File: src/rtl/ui565_888_unpack_ctrl.sv
// RGB565 pair unpacker: splits each 32-bit word into two pixels and expands them to RGB888 with frame/line markers.
// States: IDLE wait frame_start | EMPTY need a word | PIX0/PIX1 emit first/second half | DONE frame_done pulse.
module ui565_888_unpack_ctrl #(
  parameter int H_ACTIVE   = 1024,
  parameter int V_ACTIVE   = 768,
  parameter int WORD_ORDER = 0
) (
  input  logic        clk,
  input  logic        rst,
  input  logic        frame_start,
  input  logic        cfg_complement,
  input  logic [31:0] in_data,
  input  logic        in_valid,
  output logic        in_ready,
  output logic [23:0] out_data,
  output logic        out_valid,
  input  logic        out_ready,
  output logic        out_sof,
  output logic        out_eol,
  output logic        out_eof,
  output logic        busy,
  output logic        frame_done
);

  localparam int XW = (H_ACTIVE > 1) ? $clog2(H_ACTIVE) : 1;
  localparam int YW = (V_ACTIVE > 1) ? $clog2(V_ACTIVE) : 1;
  localparam logic [XW-1:0] X_LAST = XW'(H_ACTIVE - 1);
  localparam logic [YW-1:0] Y_LAST = YW'(V_ACTIVE - 1);
  localparam bit SWAP = (WORD_ORDER != 0);

  typedef enum logic [2:0] {S_IDLE, S_EMPTY, S_PIX0, S_PIX1, S_DONE} state_t;

  state_t          state_q, state_d;
  logic [31:0]     word_q, word_d;
  logic            mode_q, mode_d;
  logic [XW-1:0]   x_q, x_d;
  logic [YW-1:0]   y_q, y_d;
  logic            second;
  logic            last_x, last_pix;
  logic [15:0]     pix;

  function automatic logic [23:0] expand(input logic [15:0] p, input logic m);
    logic [4:0] r5, b5;
    logic [5:0] g6;
    r5 = p[15:11];
    g6 = p[10:5];
    b5 = p[4:0];
    if (m) expand = {r5, r5[4:2], g6, g6[5:4], b5, b5[4:2]};
    else   expand = {r5, 3'b000, g6, 2'b00, b5, 3'b000};
  endfunction

  assign last_x   = (x_q == X_LAST);
  assign last_pix = last_x && (y_q == Y_LAST);

  always_comb begin
    state_d    = state_q;
    word_d     = word_q;
    mode_d     = mode_q;
    x_d        = x_q;
    y_d        = y_q;
    in_ready   = 1'b0;
    out_valid  = 1'b0;
    busy       = 1'b1;
    frame_done = 1'b0;
    second     = 1'b0;
    case (state_q)
      S_IDLE: begin
        busy = 1'b0;
        if (frame_start) begin
          mode_d  = cfg_complement;
          x_d     = '0;
          y_d     = '0;
          state_d = S_EMPTY;
        end
      end
      S_EMPTY: begin
        in_ready = 1'b1;
        if (in_valid) begin
          word_d  = in_data;
          state_d = S_PIX0;
        end
      end
      S_PIX0: begin
        out_valid = 1'b1;
        if (out_ready) state_d = S_PIX1;
      end
      S_PIX1: begin
        out_valid = 1'b1;
        second    = 1'b1;
        // The final word has already been used: refuse the next frame's data.
        in_ready  = out_ready && !last_pix;
        if (out_ready) begin
          if (last_pix) begin
            state_d = S_DONE;
          end else if (in_valid) begin
            word_d  = in_data;
            state_d = S_PIX0;
          end else begin
            state_d = S_EMPTY;
          end
        end
      end
      S_DONE: begin
        frame_done = 1'b1;
        state_d    = S_IDLE;
      end
      default: begin
        busy    = 1'b0;
        state_d = S_IDLE;
      end
    endcase

    if (out_valid && out_ready) begin
      if (last_x) begin
        x_d = '0;
        y_d = (y_q == Y_LAST) ? '0 : y_q + YW'(1);
      end else begin
        x_d = x_q + XW'(1);
      end
    end
  end

  assign pix      = (second ^ SWAP) ? word_q[31:16] : word_q[15:0];
  assign out_data = expand(pix, mode_q);
  assign out_sof  = out_valid && (x_q == '0) && (y_q == '0);
  assign out_eol  = out_valid && last_x;
  assign out_eof  = out_valid && last_pix;

  always_ff @(posedge clk) begin
    if (rst) begin
      state_q <= S_IDLE;
      word_q  <= '0;
      mode_q  <= 1'b0;
      x_q     <= '0;
      y_q     <= '0;
    end else begin
      state_q <= state_d;
      word_q  <= word_d;
      mode_q  <= mode_d;
      x_q     <= x_d;
      y_q     <= y_d;
    end
  end

endmodule

File: config.mk
export PLATFORM = ihp-sg13g2
export DESIGN_NAME = ui565_888_unpack_ctrl
export DESIGN_NICKNAME = d
export VERILOG_FILES = /design/src/rtl/ui565_888_unpack_ctrl.sv
export SDC_FILE = /design/constraint.sdc
export NUM_CORES = 1
export LEC_CHECK = 0
export BUFFER_PORTS_ARGS = -buffer_cell sg13g2_buf_2
export CAP_MARGIN = 10
export CORE_UTILIZATION = 55
export DETAILED_ROUTE_END_ITERATION = 7
export PLACE_DENSITY = 0.8
export RECOVER_POWER = 100
export SLEW_MARGIN = 10
export SYNTH_ARGS = -nofsm -noshare
export SYNTH_HDL_FRONTEND = slang
export SYNTH_SLANG_ARGS = --single-unit
File: constraint.sdc
create_clock -name clk -period 1.2 [get_ports clk]
set_input_delay 0.24 -clock clk [delete_from_list [all_inputs] [get_ports clk]]
set_output_delay 0.24 -clock clk [all_outputs]
set_load 0.01 [all_outputs]
Word-level counts from Yosys, hierarchy flattened
Index checks and enable logic that the tools add are counted.
Cells by class
  reductions and logical operators: 20
  eq/ne operators: 11
  mux-type cells: 27
  $add $sub $neg: 2
Operators by type and width (number)
  $mux W32: 3
  $mux W10: 9
  $pmux W32 S2: 1
  $add A10 B1 Y10 const B: 2
  $eq A10 B10 Y1 const B: 2
  $logic_not A10 Y1: 2
  $mux W19: 1
  $mux W16: 1
  $mux W3: 5
  $pmux W3 S4: 1
  $ne A2 B2 Y1 const B: 5
  $logic_and A1 B1 Y1: 7
  $eq A3 B2 Y1 const B: 2
  $reduce_bool A2 Y1: 3
  $mux W1: 4
  $reduce_and A2 Y1: 2
  $reduce_and A4 Y1: 1
  $reduce_or A4 Y1: 1
  $eq A3 B1 Y1 const B: 1
  $eq A3 B3 Y1 const B: 1
  $logic_not A3 Y1: 1
  $reduce_and A3 Y1: 1
  $mux W2: 1
  $pmux W1 S2: 1
  other kinds (2): 2
Storage, ports and cells
  bits in registers: 56
  input bits: 38
  output and inout bits: 31

Logic depth before layout (Yosys ltp)
Gate-level depths: netlist of the first run.
  depth in word-level cells: 6
  depth in mapped cells: 8
  depth with buffers taken out: 4

Worst setup path before layout of the first run
OpenSTA, ideal clock, no wires.
  path type: reg-to-output
  start point: register x_q[4]
  end point: output port out_eof
  stages on the path, launching flop included: 7
  path slack: 0.060 ns
  arrival: 0.900 ns
  cell sequence: dfrbpq_1 -> buf_8 -> nand3_1 -> buf_2 -> or4_1 -> or2_1 -> nor3_1
Between the ends
  longest elaborated chain between the ends: 3
Ends and longest elaborated chain
  from (decl): line 36  | logic [XW-1:0] x_q, x_d;
  from (signal assigned): line 134  | x_q <= '0;
  from (signal assigned): line 140  | x_q <= x_d;
  $eq A10 B10 Y1: line 52  | assign last_x = (x_q == X_LAST);
  $logic_and A1 B1 Y1: line 53  | assign last_pix = last_x && (y_q == Y_LAST);
  $logic_and A1 B1 Y1: line 127  | assign out_eof = out_valid && last_pix;
  to (decl): line 20  | output logic out_eof,
Every way passes these cells.

Worst setup path after layout of the first run
  start point: register y_q[0]
  end point: output port out_eof
Between the ends
  longest elaborated chain between the ends: 3
Ends and longest elaborated chain
  from (decl): line 37  | logic [YW-1:0] y_q, y_d;
  from (signal assigned): line 141  | y_q <= y_d;
  $eq A10 B10 Y1: line 53
  $logic_and A1 B1 Y1: line 53
  $logic_and A1 B1 Y1: line 127
Every way passes these cells.

==> impl_metrics.tcl, run 1 <==
set metrics [dict create \
    cts_made_buffers 9 \
    netSwitchingFraction 0.1823 \
    postLayoutCellArea_um2 8535 \
    required_ns 0.96 \
    drv_fanout 0 \
    setup_viol 73 \
    grtUsageTotal 0.09416 \
    crit_chain "nand4_1 -> buf_2 -> or2_1 -> or2_1 -> nor3_2 -> buf_2" \
    grt_max_degree 9 \
    min_path_type "input port to flop" \
    power_switching_mw 0.7209 \
    core_region_area_um2 11330 \
    path_max_fanout 4 \
    clock_latency_ns 0.24 \
    clock_sinks 56 \
    grt_overflow 0 \
    netlist-cell-type-count 29 \
    ys_ff_latch 56 \
    slew_violations 0 \
    p_leak_nw 238.2 \
    vdd_drop_max_mv 11.00 \
    skew_ns 0.01117 \
    critPathKind "flop to output pin" \
    place_area_um2 7597 \
    cp-end-kind "output pin" \
    postSynthCellCount 382 \
    grt_pass1_wl_um 21690 \
    avgRoutedWirePerCell_um 24.66 \
    antenna_left 0 \
    startpoint_type "flop" \
    seq_power_share 0.667 \
    p_per_area_nw_per_um2 463.2 \
    comb_power_share 0.159 \
    drtIter0Drc 299 \
    register_area_um2 2763 \
    dpl.hpwl_um 9970 \
    slowest_stage "dfrbpq_1" \
    n_antenna_cell 0 \
    vias 3549 \
    via_per_inst 5.965 \
    io_pins 69 \
    slew_headroom 0.8994 \
    rsz0062_at_grt "yes" \
    clkTransAtPathRegs_ns 0.06 \
    syn_avg_cell_area_um2 16.66 \
    internal-power_mw 3.232 \
    critPathTopFamily "simple AND/OR/NAND/NOR gates" \
    drcViolationCount 0 \
    drtPass1Iterations 5 \
    yosys_warnings 1 \
    post_route_cells_drive_above_1_share 0.2235 \
    cp.buffers_inverters 2 \
    arrival_ns 1.20 \
    clockPowerShare 0.174 \
    slowest_delay_ns 0.20 \
    hold_viol_final 0 \
    cts_tree "done" \
    min_period_ns 1.442 \
    setup_ws_ns -0.2422 \
    cts_hold_buf 0 \
    layout.nets 635 \
    cts_buffer_depth 2 \
    status "complete, but fails checks" \
    n_tap_cell 0 \
    chipWidth_um 142.6 \
    syn_area_um2 6363 \
    multi_input_area_um2 3241 \
    gp_congestion 0.5499 \
    row_count 28 \
    area_growth_syn_to_layout_pct 34.13 \
    cts.htree.levels 3 \
    drt-total-wl_um 14670 \
    initial_core_util 0.5617 \
    dieArea_um2 20320 \
    root_buffer "buf_4" \
    ys_seq_area_frac 0.4311 \
    final_core_util 0.7534 \
    violations "negative setup slack" \
    fillCellCount 470 \
    tightest_slew_ns 0.2523 \
    max_freq_ghz 0.6934 \
    cap_violations 0 \
    post-route-period-util 1.202 \
    numPortBuffers 68 \
    antenna_found_initial 0 \
    die_h_um 142.6 \
    grt_pass1_vias 3413 \
]
## tightest hold or removal path: stages
cell,delay [ns]
buf_2,0.06
nand2_1,0.04
a21oi_1,0.06
## per-stage QoR
step	std cells	hold slack (ns)	power (mW)	setup slack, ns	TNS, ns
after global placement	542	0.3356	3.164	-0.05973	-0.2559
final	595	0.2024	3.954	-0.2422	-9.417
after CTS	576	0.1681	3.907	-0.2073	-8.088
after global routing	595	0.1843	4.077	-0.3295	-15.02
after floorplan	437	0.2974	3.000	0.05995	0
after detailed placement	542	0.3482	3.178	-0.02368	-0.1030
## final cells by class
class	count	area share
Multi-Input combinational cell	277	0.3797
Sequential cell	56	0.3238
Timing Repair Buffer	187	0.2273
Tie cell	56	0.04762
Clock buffer	9	0.01531
Inverter	10	0.006378
## routing by layer
layer   GRT usage  wire length, um
Metal4   0.006916             1338
Metal2     0.2559             7746
Metal5          0               45
Metal3     0.1296             5540
## power by group through the flow
stage,Clock [mW],Combinational [mW],Sequential (mW)
2_1_floorplan,0,0.344,2.66
4_1_cts,0.690,0.580,2.64
3_3_place_gp,0,0.493,2.67
5_1_grt,0.764,0.674,2.64
3_5_place_dp,0,0.504,2.67
6_report,0.688,0.627,2.64
## synthesized netlist by cell type, drive strengths merged
cell type  count  area, um^2
a21o           1       12.70
a21oi         13       117.9
a221oi         9       130.6
a22oi          1       10.85
and2          15       136.1
and3           9       114.3
buf           38       404.6
dfrbpq        56        2743
inv           10       54.43
mux2          55       997.9
nand2         12       87.09
nand2b         5       45.36
nand3          8       72.58
nand3b         9       114.3
nand4         15       163.3
nor2          19       141.5
nor2b         69       626.0
nor3           8       72.58
nor4           8       97.98
o21ai         13       117.9
or2            4       36.29
or4            3       43.55
tiehi          1       7.258
xnor2          1       14.52
## cells in the final DEF (no fill, tap or decap), types with 14 or more instances in the layout
master	instances
buf_1	87
buf_2	78
nor2b_1	69
tiehi	56
mux2_1	55
dfrbpq_1	45
nor2_1	17
nand4_1	15
and2_1	14
buf_8	14
## worst paths after layout
check	startpoint	end	slack, ns	cells after the start
setup / recovery	y_q[0]	out_eof	-0.24	6
hold / removal	cfg_complement	mode_q	0.20	3
setup reg to reg	x_q[3]	y_q[4]	-0.16	8
hold reg to reg	word_q[31]	word_q[31]	0.39	2
## logic make-up (layout without fill, tap and decap cells)
family / Yosys count / after routing / synth area share
and+or+nand+nor: 184 / 184 / 0.2752
DFF: 56 / 56 / 0.4311
muxes: 55 / 55 / 0.1568
buffers and inverters: 48 / 206 / 0.07214
AOI/OAI and AO/OA: 37 / 37 / 0.06130
other: 1 / 56 / 0.001141
xor gates and xnor gates: 1 / 1 / 0.002281
## repair_timing
item	CTS	global route
setup buffers	25	22
pin swaps	23	19
endpoints found under the setup margin	66	81
resized for setup	47	23
## registers in the layout (all words and copies together), names as in the netlist
signal / count
y_q: 10
word_q: 32
state_q: 3
mode_q: 1
x_q: 10
No activity file was read; power rests on OpenSTA's default activity.
==> run 2: changes to the inputs <==
==> constraint.sdc (replaced) <==
create_clock -name clk -period 1.35 [get_ports clk]
set_input_delay 0.27 -clock clk [delete_from_list [all_inputs] [get_ports clk]]
set_output_delay 0.27 -clock clk [all_outputs]
set_load 0.01 [all_outputs]
==> run 2 against run 1 <==
The flow still finishes with violations (negative setup slack). First-iteration DRC count down 34%. Clock skew down 0.0024 ns. Die area unchanged. Non-clock buffer count down 8. Clock power down 14%. Critical path depth down 1. Hold slack better by 0.012 ns. Final area down 2.9%. Combinational power down 19%. Count of clock-buffer cells in the layout unchanged. Sequential share of layout area up 1.1 points. Final cell count down 1.3%. Largest power group unchanged.
==> impl_metrics.tcl, run 2 (synthesis results as in run 1) <==
set metrics [dict create \
    violations "negative setup slack" \
    r2r_cells 7 \
    grt_max_degree 9 \
    grt_pass1_vias 3275 \
    cp-end-kind "output pin" \
    critPathLaunch "x_q[9]" \
    clock_sinks 56 \
    startpoint_type "flop" \
    rsz0062_at_grt "yes" \
    cap_violations 0 \
    vias 3288 \
    setup_ws_ns -0.1712 \
    cts_buffer_depth 2 \
    antenna_left 0 \
    clock_latency_ns 0.24 \
    setup_viol 14 \
    slew_headroom 0.9120 \
    tightest_slew_ns 0.2207 \
    die_h_um 142.6 \
    grt_overflow 0 \
    numPortBuffers 68 \
    area_growth_syn_to_layout_pct 30.25 \
    drtIter0Drc 197 \
    p_leak_nw 241.1 \
    min_period_ns 1.521 \
    reg_top3 "word_q x32, x_q x10, y_q x10" \
    required_ns 1.08 \
    n_antenna_cell 0 \
    hold_viol_final 0 \
    slew_violations 0 \
    post-route-period-util 1.127 \
    grt_util_metal2 0.2314 \
    r2r_end "y_q[6]" \
    skew_ns 0.008744 \
    gp_congestion 0.5614 \
    row_count 28 \
    grt_pass1_wl_um 20080 \
    layout_common_cells "84 x buf_2, 78 x buf_1, 68 x nor2b_1" \
    cts_made_buffers 9 \
    p_per_area_nw_per_um2 415.4 \
    dp_slack_ns 0.05995 \
    antenna_found_initial 0 \
    register_area_um2 2774 \
    timing.rr.start "x_q[1]" \
    grtUsageTotal 0.08687 \
    cts_hold_buf 0 \
    grt_util_metal3 0.1266 \
    arrival_ns 1.25 \
    cts.htree.levels 3 \
    drtPass1Iterations 4 \
    mostFrequentLayoutCell "buf_2" \
    critPathKind "flop to output pin" \
    clkTransAtPathRegs_ns 0.05 \
    path_max_fanout 3 \
    busiest_layer "Metal2" \
    largest_reg_flops 32 \
    crit_end "out_eof" \
    cts_tree "done" \
    dpl.hpwl_um 9421 \
    multi_input_area_um2 3235 \
    vdd_drop_max_mv 6.159 \
    grt_use_metal4 0.001844 \
    avgRoutedWirePerCell_um 22.62 \
    chipWidth_um 142.6 \
    initial_core_util 0.5617 \
    min_path_type "input port to flop" \
    drt-total-wl_um 13280 \
    drv_fanout 0 \
    fillCellCount 526 \
    whs_ns 0.2147 \
    dieArea_um2 20320 \
    via_per_inst 5.601 \
    n_tap_cell 0 \
    core_region_area_um2 11330 \
    largest_register "word_q" \
    rrSetupSlack_ns -0.02 \
    post_route_cells_drive_above_1_share 0.2368 \
    root_buffer "buf_4" \
    drcViolationCount 0 \
    io_pins 69 \
    layout.nets 627 \
    status "complete, but fails checks" \
    max_freq_ghz 0.6574 \
]
[run 2: how the worst min path moves through the flow]
stage / start / to / slack [ns] / depth (start not counted)
detailed placement: x_q[8] / x_q[8] / 0.34 / 2
finish: cfg_complement / mode_q / 0.21 / 3
global route: cfg_complement / mode_q / 0.20 / 3
CTS: cfg_complement / mode_q / 0.21 / 3
floorplan: x_q[7] / x_q[7] / 0.30 / 2
global placement: x_q[7] / x_q[7] / 0.33 / 2
[run 2: per-stage QoR]
step	std cells	total power, mW	TNS, ns	utilization	instance area, um^2
finish	587	3.443	-0.4748	0.7316	8288
global route	587	3.564	-6.325	0.7316	8288
CTS	554	3.407	-1.237	0.6898	7815
detailed placement	524	2.809	0	0.6555	7426
global placement	524	2.799	0	0.6555	7426
floorplan	437	2.667	0	-	6762
[run 2: repair_timing]
action                                  CTS  global route
endpoints found under the setup margin   25            73
pin swaps                                 8            16
setup buffers                            21            38
gates resized for setup                  29            38
[run 2: report_power, final]
group	internal, mW	switching, mW
clock	0.246	0.344
sequential	2.32	0.0235
combinational	0.278	0.230
[run 2: critical path, stage by stage (launching register included)]
cell and delay (ns):
dfrbpq_1 0.22, nand3b_1 0.16, or4_1 0.29, or2_1 0.15
nor3_2 0.09, buf_2 0.11
[run 2: area by class of cell]
type | count | area share
multi-input cells | 277 | 0.3903
tie cells | 56 | 0.04904
flip-flops and latches | 56 | 0.3347
inverters | 10 | 0.006567
repair buffers | 179 | 0.2036
clock buffers | 9 | 0.01576
[run 2: per-layer routing]
| metal | wire length [um] | vias up |
|---|---|---|
| Metal5 | 18 | - |
| Metal4 | 512 | 3 |
| Metal3 | 5326 | 99 |
| Metal2 | 7419 | 1473 |
| Metal1 | - | 1713 |
==> run 3: changes to the inputs <==
--- a/config.mk
+++ b/config.mk
@@ -8,9 +8,10 @@
 export BUFFER_PORTS_ARGS = -buffer_cell sg13g2_buf_2
 export CAP_MARGIN = 10
 export CORE_UTILIZATION = 55
+export CTS_BUF_LIST = sg13g2_buf_8
 export DETAILED_ROUTE_END_ITERATION = 7
 export PLACE_DENSITY = 0.8
-export RECOVER_POWER = 100
+export RECOVER_POWER = 25
 export SLEW_MARGIN = 10
 export SYNTH_ARGS = -nofsm -noshare
 export SYNTH_HDL_FRONTEND = slang
==> run 3 against run 2 <==
The run still ends with negative setup slack unresolved. Final cell count decreased by 2.9%. Clock skew is 0.0044 ns lower. Sequential power barely moved. Global-route usage fell by 0.16 points. Sequential share of layout area up 0.67 points. Total power grew 7.9%. Largest cell class unchanged. Flip-flop and latch count stayed put. Highest routed layer is now Metal4.
==> impl_metrics.tcl, run 3 (synthesis results as in run 1) <==
set metrics [dict create \
    n_tap_cell 0 \
    netSwitchingFraction 0.1703 \
    area_growth_syn_to_layout_pct 27.52 \
    startpoint_type "flop" \
    grtUsageTotal 0.08531 \
    whs_path_depth 3 \
    cts_buffer_depth 2 \
    fillCellCount 551 \
    clock_sinks 56 \
    hold_viol_final 0 \
    r2r_cells 10 \
    chipWidth_um 142.6 \
    root_buffer "buf_8" \
    cap_violations 0 \
    wl_metal3_um 5295 \
    min_path_type "input port to flop" \
    min_period_ns 1.369 \
    tightest_slew_ns 0.2341 \
    multi_input_area_um2 3192 \
    cts.htree.levels 3 \
    core_region_area_um2 11330 \
    avgRoutedWirePerCell_um 22.17 \
    vdd_drop_max_mv 4.076 \
    post_route_cells_drive_above_1_share 0.2158 \
    die_h_um 142.6 \
    io_pins 69 \
    clkTransAtPathRegs_ns 0.03 \
    reg_top3 "word_q x32, x_q x10, y_q x10" \
    slowest_stage "dfrbpq_2" \
    dpl.hpwl_um 9421 \
    drtPass1Iterations 5 \
    skew_ns 0.004306 \
    slowest_delay_ns 0.20 \
    clockPowerShare 0.236 \
    crit_chain "nand3_1 -> buf_1 -> or4_1 -> or2_1 -> nor3_2 -> buf_2" \
    drtIter0Drc 145 \
    grt_pass1_wl_um 19730 \
    comb_power_share 0.130 \
    grt_max_degree 9 \
    grt_pass1_vias 3241 \
    initial_core_util 0.5617 \
    power_switching_mw 0.6329 \
    antenna_found_initial 0 \
    via_per_inst 5.554 \
    busiest_layer "Metal2" \
    routed-wl-metal4_um 569 \
    register_area_um2 2771 \
    post-route-period-util 1.014 \
    max_freq_ghz 0.7303 \
    mostFrequentLayoutCell "buf_2" \
    grt_util_metal2 0.2250 \
    slew_headroom 0.9066 \
    slew_violations 0 \
    gp_congestion 0.5614 \
    grt_overflow 0 \
    cts_tree "done" \
    layout_common_cells "81 x buf_2, 70 x buf_1, 69 x nor2b_1" \
    numPortBuffers 68 \
    drt-total-wl_um 12640 \
    grt_use_metal4 0.001383 \
    setup_viol 25 \
    whs_ns 0.2855 \
    drv_fanout 0 \
    setup_ws_ns -0.01921 \
    critPathKind "flop to output pin" \
    status "complete, but fails checks" \
    path_max_fanout 5 \
    cp-end-kind "output pin" \
    seq_power_share 0.634 \
    drcViolationCount 0 \
    arrival_ns 1.10 \
    largest_reg_flops 32 \
    antenna_left 0 \
    n_antenna_cell 0 \
    p_leak_nw 246.6 \
    p_per_area_nw_per_um2 458.0 \
    metal2_length_um 6771 \
    internal-power_mw 3.083 \
    vias 3166 \
    violations "negative setup slack" \
    dieArea_um2 20320 \
    cts_made_buffers 9 \
    grt_util_metal3 0.1265 \
    clock_latency_ns 0.17 \
    layout.nets 610 \
    cts_hold_buf 0 \
    row_count 28 \
    required_ns 1.08 \
    rsz0062_at_grt "yes" \
    largest_register "word_q" \
    finalPower_mw 3.716 \
]
-- run 3: cell types whose count changed in the layout (fill, tap and decap cells not counted), sizes merged --
cell,delta
buf,-17
-- run 3: worst paths after layout --
kind	slack, ns	endpoint	startpoint
worst min register to register	0.35	x_q[6]	x_q[5]
worst max-delay path	-0.02	out_eof	x_q[5]
worst min-delay path	0.29	mode_q	cfg_complement
worst max register to register	-0.01	word_q[11]	x_q[5]
-- run 3: power by group through the flow --
stage	registers, mW	logic, mW	clock network [mW]
3_3_place_gp	2.37	0.426	0
3_5_place_dp	2.38	0.433	0
4_1_cts	2.35	0.447	0.899
6_report	2.35	0.484	0.877
2_1_floorplan	2.36	0.306	0
5_1_grt	2.36	0.531	0.954
-- run 3: layer usage --
layer	up-vias	share of wire
Metal1	1685	-
Metal2	1407	0.54
Metal3	74	0.42
Metal4	0	0.045
Metal5	-	0
-- run 3: cell type report --
type | count | area share
tie | 56 | 0.05009
clock buffer | 9 | 0.02616
multi-input combinational | 277 | 0.3933
sequential | 56 | 0.3415
timing repair buffer | 162 | 0.1822
inverter | 10 | 0.006708
-- run 3: worst max-delay path, delay by kind of cell, from the launching register on --
| kind | cells | cell delay (ns) |
|---|---|---|
| buffers and inverters | 2 | 0.20 |
| DFF | 1 | 0.20 |
| and+or+nand+nor | 4 | 0.53 |
-- run 3: through the flow --
step | setup TNS (ns) | worst slack, ns | cells | area (um^2) | utilization
2_1_floorplan | 0 | 0.1800 | 437 | 6762 | -
3_3_place_gp | 0 | 0.05059 | 524 | 7426 | 0.6555
3_5_place_dp | 0 | 0.05995 | 524 | 7426 | 0.6555
4_1_cts | -0.02707 | -0.02280 | 546 | 7795 | 0.6880
5_1_grt | -4.605 | -0.1286 | 570 | 8114 | 0.7162
6_report | -0.1586 | -0.01921 | 570 | 8114 | 0.7162
-- run 3: repair_timing --
action | in CTS | in global routing
pin swaps | 6 | 10
setup endpoints to repair | 12 | 51
gates resized for setup | 20 | 25
setup buffers | 13 | 24
